### src/rtl/mc_controller.sv
// Multicycle MIPS-subset control FSM: Moore state register plus decoded datapath controls.
// Write enables and memreq are forced low combinationally while reset is asserted.
module mc_controller (
  input  logic       clk,
  input  logic       reset,
  input  logic [5:0] op,
  input  logic [5:0] funct,
  input  logic       zero,
  input  logic       memready,
  output logic       memreq,
  output logic       pcEn,
  output logic       IorD,
  output logic       memwrite,
  output logic       IRwrite,
  output logic       regdst,
  output logic       memtoreg,
  output logic       regwrite,
  output logic       alusrcA,
  output logic [1:0] alusrcB,
  output logic [1:0] pcsrc,
  output logic [2:0] alucontrol,
  output logic [3:0] state,
  output logic       illegal
);

  typedef enum logic [3:0] {
    StFetch   = 4'd0,
    StDecode  = 4'd1,
    StMemAdr  = 4'd2,
    StMemRd   = 4'd3,
    StMemWb   = 4'd4,
    StMemWr   = 4'd5,
    StExecute = 4'd6,
    StAluWb   = 4'd7,
    StBeq     = 4'd8,
    StAddiEx  = 4'd9,
    StAddiWb  = 4'd10,
    StJump    = 4'd11
  } state_e;

  localparam logic [5:0] OpRtype = 6'b000000;
  localparam logic [5:0] OpLw    = 6'b100011;
  localparam logic [5:0] OpSw    = 6'b101011;
  localparam logic [5:0] OpBeq   = 6'b000100;
  localparam logic [5:0] OpAddi  = 6'b001000;
  localparam logic [5:0] OpJ     = 6'b000010;

  state_e state_q, state_d;

  logic pcwrite, branch;
  logic memreq_raw, memwrite_raw, irwrite_raw, regwrite_raw, illegal_raw;

  always_ff @(posedge clk) begin
    if (!reset) begin
      state_q <= StFetch;
    end else begin
      state_q <= state_d;
    end
  end

  always_comb begin
    state_d      = state_q;
    pcwrite      = 1'b0;
    branch       = 1'b0;
    memreq_raw   = 1'b0;
    memwrite_raw = 1'b0;
    irwrite_raw  = 1'b0;
    regwrite_raw = 1'b0;
    illegal_raw  = 1'b0;
    IorD         = 1'b0;
    regdst       = 1'b0;
    memtoreg     = 1'b0;
    alusrcA      = 1'b0;
    alusrcB      = 2'b00;
    pcsrc        = 2'b00;
    alucontrol   = 3'b000;
    case (state_q)
      StFetch: begin
        memreq_raw  = 1'b1;
        alusrcB     = 2'b01;
        alucontrol  = 3'b010;
        irwrite_raw = memready;
        pcwrite     = memready;
        state_d     = memready ? StDecode : StFetch;
      end
      StDecode: begin
        alusrcB    = 2'b11;
        alucontrol = 3'b010;
        case (op)
          OpLw, OpSw: state_d = StMemAdr;
          OpRtype:    state_d = StExecute;
          OpBeq:      state_d = StBeq;
          OpAddi:     state_d = StAddiEx;
          OpJ:        state_d = StJump;
          default: begin
            state_d     = StFetch;
            illegal_raw = 1'b1;
          end
        endcase
      end
      StMemAdr: begin
        alusrcA    = 1'b1;
        alusrcB    = 2'b10;
        alucontrol = 3'b010;
        state_d    = (op == OpLw) ? StMemRd : StMemWr;
      end
      StMemRd: begin
        memreq_raw = 1'b1;
        IorD       = 1'b1;
        if (memready) state_d = StMemWb;
      end
      StMemWb: begin
        regwrite_raw = 1'b1;
        memtoreg     = 1'b1;
        state_d      = StFetch;
      end
      StMemWr: begin
        memreq_raw   = 1'b1;
        IorD         = 1'b1;
        memwrite_raw = 1'b1;
        if (memready) state_d = StFetch;
      end
      StExecute: begin
        alusrcA = 1'b1;
        state_d = StAluWb;
        case (funct)
          6'b100000: alucontrol = 3'b010;
          6'b100010: alucontrol = 3'b110;
          6'b100100: alucontrol = 3'b000;
          6'b100101: alucontrol = 3'b001;
          6'b101010: alucontrol = 3'b111;
          default: begin
            alucontrol  = 3'b010;
            illegal_raw = 1'b1;
          end
        endcase
      end
      StAluWb: begin
        regwrite_raw = 1'b1;
        regdst       = 1'b1;
        state_d      = StFetch;
      end
      StBeq: begin
        alusrcA    = 1'b1;
        alucontrol = 3'b110;
        pcsrc      = 2'b01;
        branch     = 1'b1;
        state_d    = StFetch;
      end
      StAddiEx: begin
        alusrcA    = 1'b1;
        alusrcB    = 2'b10;
        alucontrol = 3'b010;
        state_d    = StAddiWb;
      end
      StAddiWb: begin
        regwrite_raw = 1'b1;
        state_d      = StFetch;
      end
      StJump: begin
        pcsrc   = 2'b10;
        pcwrite = 1'b1;
        state_d = StFetch;
      end
      // Unused encodings 12-15 recover to FETCH.
      default: state_d = StFetch;
    endcase
  end

  assign pcEn     = reset & (pcwrite | (branch & zero));
  assign memreq   = reset & memreq_raw;
  assign memwrite = reset & memwrite_raw;
  assign IRwrite  = reset & irwrite_raw;
  assign regwrite = reset & regwrite_raw;
  assign illegal  = reset & illegal_raw;
  assign state    = state_q;

endmodule

### config.mk
export PLATFORM = asap7
export DESIGN_NAME = mc_controller
export DESIGN_NICKNAME = d
export VERILOG_FILES = /design/src/rtl/mc_controller.sv
export SDC_FILE = /design/constraint.sdc
export NUM_CORES = 1
export LEC_CHECK = 0
export ABC_AREA = 1
export BUFFER_PORTS_ARGS = -buffer_cell BUFx4_ASAP7_75t_R
export CORE_MARGIN = 2
export CORE_UTILIZATION = 23
export CORNER = TC
export CTS_BUF_LIST = BUFx2_ASAP7_75t_R BUFx4_ASAP7_75t_R BUFx8_ASAP7_75t_R
export CTS_CLUSTER_DIAMETER = 40
export CTS_CLUSTER_SIZE = 24
export DETAILED_ROUTE_END_ITERATION = 6
export PLACE_DENSITY = 0.54
export SLEW_MARGIN = 20
export SYNTH_ARGS = -nofsm -noshare
export SYNTH_HDL_FRONTEND = slang
export SYNTH_SLANG_ARGS = --single-unit
### constraint.sdc
# times in ps, capacitances in fF
create_clock -name clk -period 260 [get_ports clk]
set_input_delay 26 -clock clk [delete_from_list [all_inputs] [get_ports clk]]
set_output_delay 26 -clock clk [all_outputs]
set_load 1 [all_outputs]
### Word level (Yosys, flattened, before mapping)

Cells that the tools add are included.

* eq/ne operators: 23
* muxes and demuxes: 23
* bitwise operators: 8
* reductions and logical operators: 12

Operators by type and width (number)
* $eq A6 B6 Y1 const B: 7
* $pmux W4 S7: 1
* $pmux W4 S5: 1
* $eq A4 B3 Y1 const B: 4
* $eq A4 B4 Y1 const B: 4
* $mux W1: 12
* $pmux W3 S4: 1
* $pmux W3 S3: 1
* $eq A4 B2 Y1 const B: 2
* $mux W4: 2
* $reduce_or A4 Y1: 2
* $and A1 B1 Y1: 7
* $eq A6 B2 Y1 const B: 1
* $eq A6 B3 Y1 const B: 1
* $eq A6 B4 Y1 const B: 1
* $logic_not A6 Y1: 1
* $pmux W2 S3: 1
* $reduce_or A2 Y1: 3
* $reduce_or A3 Y1: 2
* $reduce_or A6 Y1: 1
* $reduce_or A5 Y1: 1
* $eq A4 B1 Y1 const B: 1
* $logic_not A4 Y1: 1
* $ne A2 B2 Y1 const B: 2
* other kinds (5): 6

* register bits: 4
* bits of input ports: 16
* output and inout bits: 21
* word-level logic and storage cells: 67

### Longest topological paths before layout

Gate-level depths: netlist of run 1.

* depth after elaboration: 5
* depth in mapped cells: 7
* gate-level depth less buffers: 7

### Least setup slack after synthesis of run 1

Ideal clock, no wire load.

* path kind: reg-to-output
* start: reg state_q[1], in the netlist state[1]
* end: out pcEn
* arrival: 203.6 ps
* data required time: 234.0 ps
* path slack: 30.4 ps
* stages on the path, launching flop included: 7
* cell sequence: DFFHQNx1 > AND2x2 > NAND2x2 > INVx2 > NAND2x1 > NOR2x2 > AO21x2

* longest elaborated chain between the ends: 5
* elaborated cells between the ends (all ways): 8
* classes of those cells: eq/ne (2); mux (2); bitwise (3); reduce/logical (1)

RTL lines
* start, declared: line 48 `state_e state_q, state_d;`
* start signal, assigned: line 55 `state_q <= StFetch;`
* start signal, assigned: line 57 `state_q <= state_d;`
* $eq A4 B4 Y1: line 77 `case (state_q)`
* $mux W1: line 77
* $and A1 B1 Y1: line 170 `assign pcEn = reset & (pcwrite | (branch & zero));`
* $or A1 B1 Y1 (*): line 170
* $and A1 B1 Y1 (*): line 170
* end, declared: line 11 `output logic pcEn,`

Mark *: on every way between the ends. The rest lies on a longest branch, timed or not.

### Final worst setup path of run 1

* start: reg state_q[2], in the netlist state[2]
* end: out pcEn

The elaborated chain is that of the path after synthesis.

==> parameters.txt, run 1 <==
Parameter                              Value

Status
  Run status ... complete, but fails checks
  Failing checks ... negative setup slack

Synth
  Flops & latches, synth ... 4
  Synth Warn # ... 1
  Main area contributors after synthesis ... NAND2x1, NOR2x1, DFFHQNx1, AOI21x1, NOR2x2
  Synth Flop Type ... DFFHQNx1
  Count of unique library cells instantiated by Yosys ... 23
  Mean instance size in the synthesized netlist ... 0.1032 µm²
  Mapped cell area ... 11.46 µm²
  Sequential element share of the synthesized area ... 0.1018
  Share of flip-flops with an asynchronous set or reset after synthesis ... 0
  Library cell with the largest summed area after synthesis ... NAND2x1
  Synth Instances ... 111
  Synthesized netlist net count ... 127
  Area share of the largest cell type after synthesis ... 0.1450

Cells and area
  Inserted Diodes ... 0
  Leading cell type in the layout, fill and taps excluded ... BUFx4
  Largest register FFs ... 4
  Share of final-layout standard cells stronger than drive strength 1 ... 0.5799
  Final net count ... 187
  Growth of design area from synthesis to finish ... 70.35%
  Non-Filler Instances ... 219
  Commonest cells after routing, fill and taps aside ... BUFx4, BUFx3, NOR2x1, NAND2x1, INVx1
  Layout Utilization ... 0.4152

Worst setup path
  Number of gates on the worst path with buffers counted ... 7
  Nature of the critical path endpoint ... output pin
  Crit path cell chain ... AND2x4 > NAND2x2 > INVx2 > NAND2x2 > NOR2x2 > AO21x2 > BUFx6f
  Class of the most critical setup path ... reg -> out
  Setup slack of the most critical reg-to-reg path ... 9 ps
  Critical Path AT ... 245 ps
  Cell repeated most along the worst path ... NAND2x2
  CP max stage delay ... 75 ps
  Critical path buffer and inverter count ... 2
  Maximum net fanout on the critical path ... 6
  CP required ... 234 ps
  Slowest stage cell, crit path ... DFFHQNx2
  Worst Setup Start Kind ... flip-flop
  Number of cell instances on the worst register-to-register path ... 8
  Delay-heaviest family, CP ... simple AND/OR/NAND/NOR gates

Drt
  DRC violation count after routing ... 0
  Total M3 wirelength after detailed routing ... 151 µm
  Routed length per placed instance ... 1.452 µm
  Wire length on M4 ... 29 µm
  Routed length on M2 ... 123 µm
  Via density per instance ... 4.822
  Number of DRC violations after detailed-routing iteration 0 ... 6
  First-pass iteration count of the detailed router ... 3
  Total number of vias ... 1056
  ANT nets after route ... 0
  Detailed-route wire length ... 318 µm

Power and ir drop
  Pwr/cell area ... 3898 mW/mm²
  Leakage power ... 0.02303 µW
  Worst IR drop on VDD ... 0.0006902 V

GRT
  Maximum number of pins on one net before global-route repair ... 8
  GR Overflow Total ... 0
  First-pass GRT wire length ... 507 µm
  Via count of the first global-routing pass ... 1070
  Global routing usage summed across all routing layers ... 0.03223

Floorplanning
  Std-Cell Rows ... 25
  Vert. Die Dim ... 11.06 µm
  Floorplan die width ... 11.06 µm
  Starting density of the core ... 0.2437
  Core area ... 47.02 µm²
  I/O pin count ... 37
  Overall die area ... 122.3 µm²

Flow run
  Max_cap viols ... 0

STA
  Setup skew after layout ... 1.496 ps
  Total negative setup slack ... -45.40 ps
  Final Critical Period ... 270.6 ps
  Transition at the pin with the smallest max-transition slack ... 53.16 ps
  Final setup vio count ... 8
  Final slew viol count ... 0
  Setup repair after global routing missed its margin ... yes
  Max Fclk ... 3.695 GHz
  Part of the cycle the worst path needs ... 1.041
  Relative slew slack ... 0.8339
  Final hold violation count ... 0
  Post-route setup slack ... -10.64 ps

CTS
  Buffer type at the clock tree root ... BUFx2
  Clock latency at the later pin of the worst-skew pair ... 35 ps
  TritonCTS clock tree ... built
  H-tree Lvls ... 1
  Total CTS buffers ... 3
  Clock input transition at the sequential cells of the worst setup and hold paths ... 11 ps
  Clock sink count ... 4
  Number of buffers inserted by hold repair at cts ... 0
  Maximum buffer depth of the clock tree ... 2

Placement
  # port buffers ... 36
  Final weighted congestion in routability-driven placement ... 0.5098
  # placed instances ... 199
  HPWL after detailed placement ... 286.1 µm

Min path
  Cell count of the worst hold path ... 3
  Path type of the worst min-delay path ... in -> reg
## final cells by class
| cell class | instances | area, µm² |
|---|---|---|
| Timing Repair Buffer | 55 | 5.686 |
| Fill cell | 241 | 27.50 |
| Inverter | 19 | 1.035 |
| Multi-Input combinational cell | 88 | 9.914 |
| Sequential cell | 4 | 1.210 |
| Tap cell | 50 | 1.458 |
| Clock buffer | 3 | 0.2187 |
## cells by family (layout without fill, tap and decap cells)
| group | Yosys count | after routing | share of synthesized area |
|---|---|---|---|
| DFF | 4 | 4 | 0.1018 |
| buffers and inverters | 19 | 77 | 0.08906 |
| and+or+nand+nor | 64 | 64 | 0.5789 |
| AOI/OAI and AO/OA | 24 | 24 | 0.2303 |
## timing repair
item / CTS / global route
setup endpoints to repair: 10 / 11
setup buffers: 10 / 7
gates resized for setup: 25 / 5
pin swaps: 13 / 11
## metrics by stage
step / cell area [µm²] / hold WS, ps / power [µW] / worst slack (ps)
CTS: 18.75 / 37.05 / 74.19 / -12.12
floorplan: 11.46 / 39.31 / 37.25 / 30.43
finish: 19.52 / 36.25 / 76.09 / -10.64
global placement: 16.77 / 74.24 / 51.27 / 7.288
detailed placement: 16.77 / 74.35 / 51.54 / 6.215
global route: 19.52 / 37.41 / 79.32 / -18.73
## final timing paths
kind                                               to                  start
worst min-delay path            state[3]$_SDFFE_PN0P_                  reset
worst max register to register  state[2]$_SDFFE_PN0P_  state[1]$_SDFFE_PN0P_
worst max-delay path                             pcEn  state[2]$_SDFFE_PN0P_
worst min register to register  state[2]$_SDFFE_PN0P_  state[2]$_SDFFE_PN0P_
## synthesized netlist by cell type, types with 4 or more instances
cell and instances:
NAND2x1 19, NOR2x1 15, INVx1 12, AOI21x1 8, AND2x2 7, OAI21x1 6
AO21x1 5, NOR2x2 5, DFFHQNx1 4, NAND3x1 4
## power by group
part | leakage, µW | total, µW | internal, µW | switching (µW)
Combinational | 0.0218 | 37.1 | 19.2 | 17.9
Sequential | 0.00104 | 19.5 | 19.0 | 0.487
Clock | 0.000205 | 19.5 | 11.6 | 7.88
Total | 0.0230 | 76.1 | 49.8 | 26.2
## tightest hold or removal path: cells and delay by family
| kind | cells | cell delay, ps |
|---|---|---|
| compound gates | 1 | 12 |
| buf+inv | 2 | 43 |
## routing by layer
layer  share of wire  vias to the layer above  GRT usage
M1                 -                      469          -
M2              0.39                      525    0.06629
M3              0.47                       46    0.06311
M4             0.091                       16    0.01272
M5             0.044                        0    0.01475
M6                 0                        0          0
M7                 0                        -          0
(Power assumes the default switching activity.)
==> run 2: changes to the inputs <==
--- a/config.mk
+++ b/config.mk
@@ -8,13 +8,14 @@
 export ABC_AREA = 1
 export BUFFER_PORTS_ARGS = -buffer_cell BUFx4_ASAP7_75t_R
 export CORE_MARGIN = 2
-export CORE_UTILIZATION = 23
+export CORE_UTILIZATION = 34
 export CORNER = TC
 export CTS_BUF_LIST = BUFx2_ASAP7_75t_R BUFx4_ASAP7_75t_R BUFx8_ASAP7_75t_R
 export CTS_CLUSTER_DIAMETER = 40
 export CTS_CLUSTER_SIZE = 24
 export DETAILED_ROUTE_END_ITERATION = 6
-export PLACE_DENSITY = 0.54
+export PLACE_DENSITY = 0.69
+export SETUP_SLACK_MARGIN = 5.0
 export SLEW_MARGIN = 20
 export SYNTH_ARGS = -nofsm -noshare
 export SYNTH_HDL_FRONTEND = slang
==> run 2 against run 1 <==
The run still ends with negative setup slack unresolved. Sequential cell count stayed put. Utilization is 20 points higher. Cell area is 3.1% lower. Count of clock-buffer cells in the layout unchanged. Die area fell by 21%. Global-route usage grew 0.78 points. Final cell count fell by 5.5%. Clock skew down 0.29 ps. Via count rose by 1.7%. Critical endpoint unchanged.
==> parameters.txt, run 2 (same netlist as run 1, synthesis figures left out) <==
Parameter                              Value

Power and ir drop
  Share of total power in sequential cells ... 0.266 (+0.010)
  Portion of total power attributed to combinational logic ... 0.479 (-0.009)
  Leakage power ... 0.02259 µW (-1.9%)
  Worst IR drop on VDD ... 0.004098 V (+490%)
  Clock network fraction of design power ... 0.256 (about the same)
  Switching Share ... 0.3431 (-0.001736)
  Pwr/cell area ... 3879 mW/mm² (-0.48%)
  Sw Pwr ... 25.18 µW (-4.0%)
  Design internal power ... 48.20 µW (-3.3%)

CTS
  Clock sink count ... 4 (unchanged)
  Total CTS buffers ... 3 (unchanged)
  Buffer type at the clock tree root ... BUFx2
  TritonCTS clock tree ... built
  Maximum buffer depth of the clock tree ... 2 (unchanged)
  Clock latency at the later pin of the worst-skew pair ... 34 ps (about the same)
  Clock input transition at the sequential cells of the worst setup and hold paths ... 10 ps (about the same)
  H-tree Lvls ... 1 (unchanged)

Min path
  Cell count of the worst hold path ... 3 (unchanged)
  Path type of the worst min-delay path ... in -> reg

Cells and area
  Non-Filler Instances ... 207 (-5.5%)
  Leading cell type in the layout, fill and taps excluded ... BUFx4
  Largest register FFs ... 4 (unchanged)
  Inserted Diodes ... 0 (unchanged)
  Area of all placed cells without fillers ... 18.92 µm² (-3.1%)
  Layout Utilization ... 0.6123 (+0.1971)
  Final net count ... 185 (-1.1%)
  Commonest cells after routing, fill and taps aside ... BUFx4, BUFx3, NOR2x1
  Growth of design area from synthesis to finish ... 65.14%
  Share of final-layout standard cells stronger than drive strength 1 ... 0.5689 (-0.01102)

Floorplanning
  Floorplan die width ... 9.805 µm (-11%)
  Std-Cell Rows ... 20 (-20%)
  Starting density of the core ... 0.3708 (+0.1270)
  Vert. Die Dim ... 9.805 µm (-11%)
  Overall die area ... 96.14 µm² (-21%)
  I/O pin count ... 37 (unchanged)
  Core area ... 30.91 µm² (-34%)

STA
  Post-route setup slack ... -9.421 ps (+1.214 ps)
  Relative slew slack ... 0.8345 (about the same)
  Total negative setup slack ... -46.10 ps (-0.7091 ps)
  Final hold violation count ... 0 (unchanged)
  Transition at the pin with the smallest max-transition slack ... 52.95 ps (-0.2140 ps)
  Setup skew after layout ... 1.208 ps (-0.2882 ps)
  Setup repair after global routing missed its margin ... yes
  Final Critical Period ... 269.4 ps (-1.214 ps)
  Final slew viol count ... 0 (unchanged)
  Final setup vio count ... 7 (-1)
  Worst hold slack across all endpoints ... 36.94 ps (+0.6867 ps)
  Part of the cycle the worst path needs ... 1.036 (-0.004668)
  Max Fclk ... 3.712 GHz (+0.45%)

Drt
  ANT nets after route ... 0 (unchanged)
  Number of DRC violations after detailed-routing iteration 0 ... 3 (-3)
  Via density per instance ... 5.188 (+7.6%)
  Routed length per placed instance ... 1.527 µm (+5.1%)
  DRC violation count after routing ... 0 (unchanged)
  Detailed-route wire length ... 316 µm (-0.63%)
  Total number of vias ... 1074 (+1.7%)
  First-pass iteration count of the detailed router ... 2 (-1)

Placement
  # port buffers ... 36 (unchanged)
  Post-DP Area ... 16.48 µm² (-1.7%)
  Final weighted congestion in routability-driven placement ... 0.4824 (-5.4%)
  HPWL after detailed placement ... 273.2 µm (-4.5%)
  # placed instances ... 189 (-5.0%)

Worst setup path
  Worst Setup Start Kind ... flip-flop
  CP required ... 234 ps (about the same)
  Number of cell instances on the worst register-to-register path ... 6 (-2)
  Critical Path AT ... 243 ps (about the same)
  Maximum net fanout on the critical path ... 6 (unchanged)
  Nature of the critical path endpoint ... output pin
  Class of the most critical setup path ... reg -> out

GRT
  Maximum number of pins on one net before global-route repair ... 8 (unchanged)
  Via count of the first global-routing pass ... 1077 (+0.65%)
  Global routing usage summed across all routing layers ... 0.04004 (+0.007808)
  GR Overflow Total ... 0 (unchanged)
  First-pass GRT wire length ... 507 µm (unchanged)

Status
  Failing checks ... negative setup slack
  Run status ... complete, but fails checks

Flow run
  Max_cap viols ... 0 (unchanged)
-- run 2: final timing paths --
check | slack [ps] | end | from
max | -9 | pcEn | state[2]$_SDFFE_PN0P_
max reg2reg | 31 | state[1]$_SDFFE_PN0P_ | state[2]$_SDFFE_PN0P_
min | 37 | state[0]$_SDFFE_PN0P_ | reset
min reg2reg | 86 | state[2]$_SDFFE_PN0P_ | state[2]$_SDFFE_PN0P_
-- run 2: power by group through the flow --
stage | Clock (µW) | Sequential (µW) | Combinational, µW
global route | 20.1 | 19.5 | 36.8
detailed placement | 0 | 19.8 | 31.5
CTS | 19.0 | 19.5 | 35.3
floorplan | 0 | 20.3 | 16.9
finish | 18.8 | 19.5 | 35.1
global placement | 0 | 19.8 | 31.2
-- run 2: per-layer routing --
metal  up-vias  global-route usage  wire length, µm
M7           -                   0                0
M4          14             0.01453               22
M1         465                   -                -
M6           0                   0                0
M3          49             0.08976              167
M2         546             0.07670              116
M5           0             0.01098                9
-- run 2: repair_timing --
| item | 4_1_cts | 5_1_grt |
|---|---|---|
| hold buffers | 0 | 0 |
| hold endpoints to repair | 0 | 0 |
| endpoints found under the setup margin | 10 | 10 |
| setup buffers | 10 | 5 |
| gates resized for setup | 28 | 0 |
| pin swaps | 15 | 6 |
-- run 2: layout make-up --
cell class | instances | area [µm²]
well taps | 40 | 1.166
clock buffers | 3 | 0.2187
inverters | 19 | 1.035
flip-flops and latches | 4 | 1.210
repair buffers | 53 | 5.438
fillers | 173 | 11.98
multi-input cells | 88 | 9.856
-- run 2: worst max-delay path: stages, from the launching register on --
cell	delay, ps
DFFHQNx2	75
AND2x4	36
NAND2x2	14
INVx2	10
NAND2x2	16
NOR2x2	11
AO21x2	28
BUFx6f	17
-- run 2: per-stage QoR --
step,total power [µW],setup WS [ps]
detailed placement,51.31,3.838
floorplan,37.25,30.43
global placement,51.07,7.584
CTS,73.78,-10.03
finish,73.40,-9.421
global route,76.36,-16.49
